[src/rtl/beam_topk_select.sv]
// Per-RBG top-K beam selector.
// Scans one beam per cycle through a streaming insertion sort and reports the
// TOPK strongest beams (index + magnitude), strongest first. One vector can
// wait in a pending register while another is being scanned.
module beam_topk_select #(
    parameter int BEAM = 16,
    parameter int OW   = 48,
    parameter int TOPK = 4,
    parameter int RBGW = 8
) (
    input  logic                           i_clk,
    input  logic                           i_reset,
    input  logic [BEAM*OW-1:0]             i_rbg_abs,
    input  logic [RBGW-1:0]                i_rbg_idx,
    input  logic                           i_rbg_vld,
    output logic [TOPK*$clog2(BEAM)-1:0]   o_beam_idx,
    output logic [TOPK*OW-1:0]             o_beam_pwr,
    output logic [RBGW-1:0]                o_rbg_idx,
    output logic                           o_tvalid,
    output logic                           o_busy,
    output logic                           o_drop
);

    localparam int IW = $clog2(BEAM);

    typedef struct packed {
        logic          vld;
        logic [IW-1:0] idx;
        logic [OW-1:0] pwr;
    } entry_t;

    typedef enum logic {IDLE, SCAN} state_t;

    state_t                 state_q, state_d;
    logic [BEAM*OW-1:0]     work_abs, pend_abs;
    logic [RBGW-1:0]        work_idx, pend_idx;
    logic                   pend_vld;
    logic [IW-1:0]          cnt;
    entry_t [TOPK-1:0]      lst, nxt;
    logic [TOPK-1:0]        ins;
    logic [OW-1:0]          v;
    logic                   last;
    logic                   start_in, start_pend, pend_set, pend_clr, drop_d, done;

    assign v      = work_abs[cnt*OW +: OW];
    assign last   = (cnt == IW'(BEAM-1));
    assign o_busy = (state_q == SCAN) | pend_vld;

    // Insertion of the current beam into the sorted list. The list is sorted
    // with valid entries first, so ins[] is a thermometer: the first set bit
    // is the insert slot, every set bit above it takes its upper neighbour.
    always_comb begin
        ins = '0;
        nxt = lst;
        for (int k = 0; k < TOPK; k++)
            ins[k] = !lst[k].vld || (v > lst[k].pwr);
        if (ins[0])
            nxt[0] = {1'b1, cnt, v};
        for (int k = 1; k < TOPK; k++)
            if (ins[k])
                nxt[k] = ins[k-1] ? lst[k-1] : {1'b1, cnt, v};
    end

    // FSM state register.
    always_ff @(posedge i_clk) begin
        if (i_reset) state_q <= IDLE;
        else         state_q <= state_d;
    end

    // Next state plus load/accept/drop decisions for the datapath.
    always_comb begin
        state_d    = state_q;
        start_in   = 1'b0;
        start_pend = 1'b0;
        pend_set   = 1'b0;
        pend_clr   = 1'b0;
        drop_d     = 1'b0;
        done       = 1'b0;
        case (state_q)
            IDLE: begin
                if (i_rbg_vld) begin
                    state_d  = SCAN;
                    start_in = 1'b1;
                end
            end
            SCAN: begin
                if (last) begin
                    done = 1'b1;
                    if (pend_vld) begin
                        // pending wins; a same-cycle input refills pending
                        start_pend = 1'b1;
                        if (i_rbg_vld) pend_set = 1'b1;
                        else           pend_clr = 1'b1;
                    end else if (i_rbg_vld) begin
                        start_in = 1'b1;
                    end else begin
                        state_d = IDLE;
                    end
                end else if (i_rbg_vld) begin
                    if (pend_vld) drop_d   = 1'b1;
                    else          pend_set = 1'b1;
                end
            end
            default: state_d = IDLE;
        endcase
    end

    // Control state, sorted list and result registers.
    always_ff @(posedge i_clk) begin
        if (i_reset) begin
            pend_vld   <= 1'b0;
            cnt        <= '0;
            lst        <= '0;
            o_beam_idx <= '0;
            o_beam_pwr <= '0;
            o_rbg_idx  <= '0;
            o_tvalid   <= 1'b0;
            o_drop     <= 1'b0;
        end else begin
            o_tvalid <= done;
            o_drop   <= drop_d;
            if (done) begin
                for (int k = 0; k < TOPK; k++) begin
                    o_beam_idx[k*IW +: IW] <= nxt[k].idx;
                    o_beam_pwr[k*OW +: OW] <= nxt[k].pwr;
                end
                o_rbg_idx <= work_idx;
            end
            if (start_in || start_pend) begin
                lst <= '0;
                cnt <= '0;
            end else if (state_q == SCAN) begin
                lst <= nxt;
                cnt <= cnt + 1'b1;
            end
            if (pend_set)      pend_vld <= 1'b1;
            else if (pend_clr) pend_vld <= 1'b0;
        end
    end

    // Vector payload registers; qualified by the control flags above.
    always_ff @(posedge i_clk) begin
        if (start_in) begin
            work_abs <= i_rbg_abs;
            work_idx <= i_rbg_idx;
        end else if (start_pend) begin
            work_abs <= pend_abs;
            work_idx <= pend_idx;
        end
        if (pend_set) begin
            pend_abs <= i_rbg_abs;
            pend_idx <= i_rbg_idx;
        end
    end

endmodule
[config.mk]
export PLATFORM = ihp-sg13g2
export DESIGN_NAME = beam_topk_select
export DESIGN_NICKNAME = d
export VERILOG_FILES = /design/src/rtl/beam_topk_select.sv
export SDC_FILE = /design/constraint.sdc
export NUM_CORES = 2
export LEC_CHECK = 0
export ABC_AREA = 1
export BUFFER_PORTS_ARGS = -buffer_cell sg13g2_buf_2
export CAP_MARGIN = 20
export CELL_PAD_IN_SITES_DETAIL_PLACEMENT = 0
export CELL_PAD_IN_SITES_GLOBAL_PLACEMENT = 2
export CORE_ASPECT_RATIO = 1.4
export CORE_MARGIN = 25
export CORE_UTILIZATION = 40
export CTS_CLUSTER_SIZE = 5
export DETAILED_ROUTE_END_ITERATION = 16
export GPL_TIMING_DRIVEN = 0
export PLACE_DENSITY_LB_ADDON = 0.15
export SYNTH_ARGS = -nofsm -noshare
export SYNTH_HDL_FRONTEND = slang
export SYNTH_SLANG_ARGS = --single-unit
[constraint.sdc]
create_clock -name i_clk -period 3.11 [get_ports i_clk]
set_clock_uncertainty 0.2 [all_clocks]
set_input_delay 0 -clock i_clk [delete_from_list [all_inputs] [get_ports i_clk]]
set_output_delay 0 -clock i_clk [all_outputs]
set_load 0.05 [all_outputs]
After elaboration in Yosys (flattened, before gate mapping):

Index checks and enable logic that the tools add are counted.

* flip-flop bits (word level): 1988
* logic and storage cells: 86
* output and inout port bits: 219

* multiply operators: 1
* shift-type cells: 1
* order comparisons: 4
* bitwise operators: 3
* equal/unequal tests: 1
* reduce and logical (&&, ||, !) cells: 17
* add/sub/neg operators: 1
* mux-type cells: 34

Operators by type and width (count)
* $mux 768: 2
* $shiftx 768x11->48: 1
* $mux 52: 4
* $gt 48x48->1: 4
* $mux 53: 3
* $mux 1: 21
* $mux 8: 2
* $reduce_and 2->1: 4
* $mul 4x2->6 const B: 1
* $logic_or 1x1->1: 5
* $add 4x1->4 const B: 1
* $eq 4x4->1 const B: 1
* $logic_not 1->1: 4
* $pmux 1 s2: 2
* $reduce_bool 2->1: 2
* $reduce_or 4->1: 1
* $not 1->1: 2
* $reduce_or 2->1: 1
* $or 1x1->1: 1

Depth between registers and ports, before layout:

* depth in word-level cells: 6
* mapped depth: 36
* gate-level depth less buffers: 27

Least setup slack after synthesis:

No wires, ideal clock.

* path kind: reg-to-reg
* start: register cnt[1]
* end: register lst[131] (netlist name)
* buffers on the path: 12
* cell stages (with the launch flop): 35
* setup slack: 0.376 ns
* clock period less this slack: 2.734 ns
* arrival time: 2.414 ns
* cells stage by stage: dfrbpq_1 buf_16 nand2_2 buf_16 inv_16 buf_16 buf_16 nand2_1 nand3_1 nor2b_1 nor2_2 nand2_2 buf_8 xnor2_1 nor2_1 nand3_1 buf_2 nor3_2 nand3_1 nor2_2 nand2_2 nand2_1 nand2_2 buf_8 nand2_2 buf_8 inv_4 buf_8 nor2_2 buf_8 inv_8 buf_16 buf_16 nor2_2 nor2_2

* longest elaborated chain between the ends: 6
* elaborated cells between the ends (all ways): 15
* classes of those cells: 1 x mul; 2 x order compare; 1 x eq/ne; 1 x shift; 6 x mux; 4 x reduce/logical

RTL lines
* start: declaration: line 38 `logic [IW-1:0] cnt;`
* start signal: assignment: line 134 `cnt <= cnt + 1'b1;`
* $mul 4x2->6: line 45 `assign v = work_abs[cnt*OW +: OW];`
* $shiftx 768x11->48: line 45
* $gt 48x48->1: line 56 `ins[k] = !lst[k].vld || (v > lst[k].pwr);`
* $logic_or 1x1->1: line 56
* $mux 53: line 61 `nxt[k] = ins[k-1] ? lst[k-1] : {1'b1, cnt, v};`
* $mux 52: line 60 `if (ins[k])`
* end signal: assignment: line 133 `lst <= nxt;`
* end: declaration: line 39 `entry_t [TOPK-1:0] lst, nxt;`

Several ways; a longest one is shown, not always the timed one.
A chain may end at the register's enable or synchronous reset.

Worst setup path after layout:

* start: register cnt[0]
* end: register lst[139] (netlist name)

Same word-level chain as after synthesis.

==> results.sh <==
export IMPL_synthFlopType="dfrbpq_1"
export IMPL_grt_ovfl_total=0
export IMPL_required_ns=3.26
export IMPL_clock_latency_ns=0.49
export IMPL_hold_worst_slack_ns=0.0912
export IMPL_r2r_slack_ns=-1.64
export IMPL_ys_seq_elements=1988
export IMPL_via_per_inst=6.28
export IMPL_drv_fanout=1
export IMPL_ctsRootBufferMaster="buf_16"
export IMPL_cts_sinks=1988
export IMPL_antenna_left=0
export IMPL_grt_setup_unrepaired="yes"
export IMPL_die_w_um=621
export IMPL_pwr_share_comb_pct=13.4
export IMPL_status="finished, violations left"
export IMPL_areaGrowthSynthToFinish_pct=49.5
export IMPL_synth_area_leaders="dfrbpq_1 53%, mux2_1 7.7%, nand2_1 5.9%, o21ai_1 5.5%, a22oi_1 4.9%"
export IMPL_dr_pass1_iters=6
export IMPL_hpwl_mm=658
export IMPL_crit_fanout=8
export IMPL_hp_class="reg -> reg"
export IMPL_crit_slowest_cell="nand3_1"
export IMPL_yosysTopAreaCell="dfrbpq_1"
export IMPL_synth_top_area_share_pct=53.3
export IMPL_maxCapViolations=0
export IMPL_grt_pass1_vias=99600
export IMPL_criticalPathCategory="reg -> reg"
export IMPL_cts_made_buffers=471
export IMPL_io_buffers=996
export IMPL_sw_frac_of_total_pct=20.9
export IMPL_clock_power_share_pct=39.8
export IMPL_drtIter0Drc=11400
export IMPL_dieArea_um2=528000
export IMPL_synthMostInstantiatedCell="dfrbpq_1"
export IMPL_fillers=23200
export IMPL_htree_levels=6
export IMPL_cts_path_max_buffers=4
export IMPL_r2r_end="lst[139]"
export IMPL_slowest_delay_ns=0.37
export IMPL_holdPathStages=2
export IMPL_ys_seq_area_share_pct=53.3
export IMPL_ir_drop_v=0.0103
export IMPL_final_util_pct=60.0
export IMPL_grt_usage_pct=18.6
export IMPL_r2r_cells=46
export IMPL_antenna_found_initial=136
export IMPL_cp_arrival_ns=4.90
export IMPL_max_slew_margin_pct=57.8
export IMPL_p_sw_mw=18.2
export IMPL_dieHeight_um=850
export IMPL_tap_cells=0
export IMPL_period_share_pct=153
export IMPL_synth_common_cells="1988 x dfrbpq_1, 1488 x nand2_1, 1111 x o21ai_1, 972 x inv_1, 827 x a22oi_1"
export IMPL_timing_rr_start="cnt[0]"
export IMPL_intPower_mw=68.8
export IMPL_dr_total_vias=106000
export IMPL_synthDistinctLibCells=39
export IMPL_yosysWarnings=1
export IMPL_post_drt_wl_per_cell_um=47.5
export IMPL_synth_cell_area_um2=183000
export IMPL_grt_pass1_wl_mm=1030
export IMPL_violations="fanout limit, setup timing"
export IMPL_finalCriticalPeriod_ns=4.75
export IMPL_p_leak_nw=13900
export IMPL_slew_violations=0
export IMPL_worstMarginPinSlew_ns=1.06
export IMPL_grt_max_degree=11
export IMPL_rows=211
export IMPL_worstHoldStart="work_idx[6]"
export IMPL_synth_cells=10700
export IMPL_fin_nets=17500
export IMPL_ios=998
export IMPL_fin_ws_ns=-1.64
export IMPL_fp_coreArea_um2=455000
export IMPL_cts_clk_slew_worst_paths_ns=0.02
export IMPL_p_seq_share_pct=46.7
export IMPL_place_congestion=0.600
export IMPL_setup_viol=1949
export IMPL_worstHoldEndpoint="o_rbg_idx[6]"
export IMPL_power_density_nw_per_um2=318
export IMPL_critical_path_startpoint_type="flip-flop"
export IMPL_start_util_pct=40.2
export IMPL_fmax_ghz=0.211
export IMPL_avgSynthCellArea_um2=17.2
export IMPL_endpoint_kind="flip-flop"
export IMPL_drive_gt1_share_pct=18.4
export IMPL_hold_violations=0
export IMPL_drc=0
export IMPL_wirelength_mm=798
export IMPL_cts_tree="built"
## state kept, by name, summed over array words and instances, names as in the netlist
name        count
o_tvalid        1
pend_idx        8
pend_abs      768
o_rbg_idx       8
o_beam_idx     16
lst           212
pend_vld        1
cnt             4
o_beam_pwr    192
state_q         1
work_abs      768
o_drop          1
work_idx        8
## critical path, delay by kind of cell (launching register included)
| kind | cells | cell delay (ns) |
|---|---|---|
| AO/OA/AOI/OAI | 4 | 0.28 |
| flip-flops | 1 | 0.19 |
| AND/OR/NAND/NOR | 14 | 1.76 |
| buffers and inverters | 28 | 2.14 |
## cell usage in the layout, fill, tap and decap left out, drive strengths merged, types with 12 or more instances in the layout
cell type	instances
buf	3521
tiehi	1988
dfrbpq	1988
nand2	1596
dlygate4sd3	1557
o21ai	1111
inv	1023
a21oi	895
a22oi	827
mux2	775
nor2	609
nand3	580
nor3	77
nor2b	70
nand2b	69
antennanp	23
dlygate4sd2	20
nand4	12
## repair_timing
item                                    in CTS  in global routing
resized for setup                         1015                422
hold buffers                              1557                  0
setup buffers                              259                103
pin swaps                                  244                177
endpoints found under the hold margin     1557                  0
endpoints found under the setup margin    1987               1977
## power by group through the flow
stage	sequential (mW)	clock, mW	combinational [mW]
6_report	40.6	34.6	11.7
5_1_grt	40.9	35.4	12.4
4_1_cts	40.6	34.3	11.1
3_5_place_dp	40.8	0	8.93
3_3_place_gp	40.7	0	8.34
2_1_floorplan	40.2	0	5.29
## through the flow
stage | cells | worst slack [ns] | TNS, ns | power [mW] | area [um^2]
3_3_place_gp | 13600 | -2.05 | -1730.35 | 49.0 | 206000
4_1_cts | 16700 | -1.56 | -1888.72 | 86.0 | 270000
5_1_grt | 16800 | -1.81 | -2334.95 | 88.7 | 273000
2_1_floorplan | 12600 | 0.376 | 0 | 45.5 | 197000
3_5_place_dp | 14400 | -5.63 | -4426.10 | 49.7 | 211000
6_report | 16800 | -1.64 | -1886.60 | 87.0 | 273000
## per-layer routing
metal	track usage [%]	share of wire [%]	wire (um)
Metal2	44.3	46	368000
Metal5	0.103	0.50	4000
Metal4	5.82	14	114000
Metal3	26.4	39	313000
## how the worst max path moves through the flow
stage                 from             end  depth (start not counted)
floorplan           cnt[1]        lst[131]                         34
global placement    cnt[1]  o_beam_pwr[15]                         29
detailed placement  cnt[0]         lst[87]                         38
CTS                 cnt[0]        lst[127]                         37
global route        cnt[0]   o_beam_idx[1]                         38
finish              cnt[0]        lst[139]                         46
## cell type report
type | instances | area [um^2] | share of cell area (%)
plain buffers | 949 | 13800 | 5.05
multi-input cells | 6670 | 68400 | 25.0
repair buffers | 3628 | 49500 | 18.1
inverters | 1022 | 5970 | 2.18
tie cells | 1988 | 14400 | 5.28
clock inverters | 1 | 7.26 | 0.00266
flip-flops and latches | 1988 | 97400 | 35.6
clock buffers | 521 | 23600 | 8.65
diodes | 23 | 125 | 0.0458
## cells by family (layout without fill, tap and decap cells)
family	Yosys count	in the layout	share of synthesized area [%]
AOI/OAI and AO/OA	2840	2840	15.2
xor gates and xnor gates	12	12	0.0953
buffers and inverters	1993	6121	10.4
DFF	1988	1988	53.3
muxes	775	775	7.69
other	1	2011	0.00397
and+or+nand+nor	3043	3043	13.3
No activity file was read; power rests on OpenSTA's default activity.
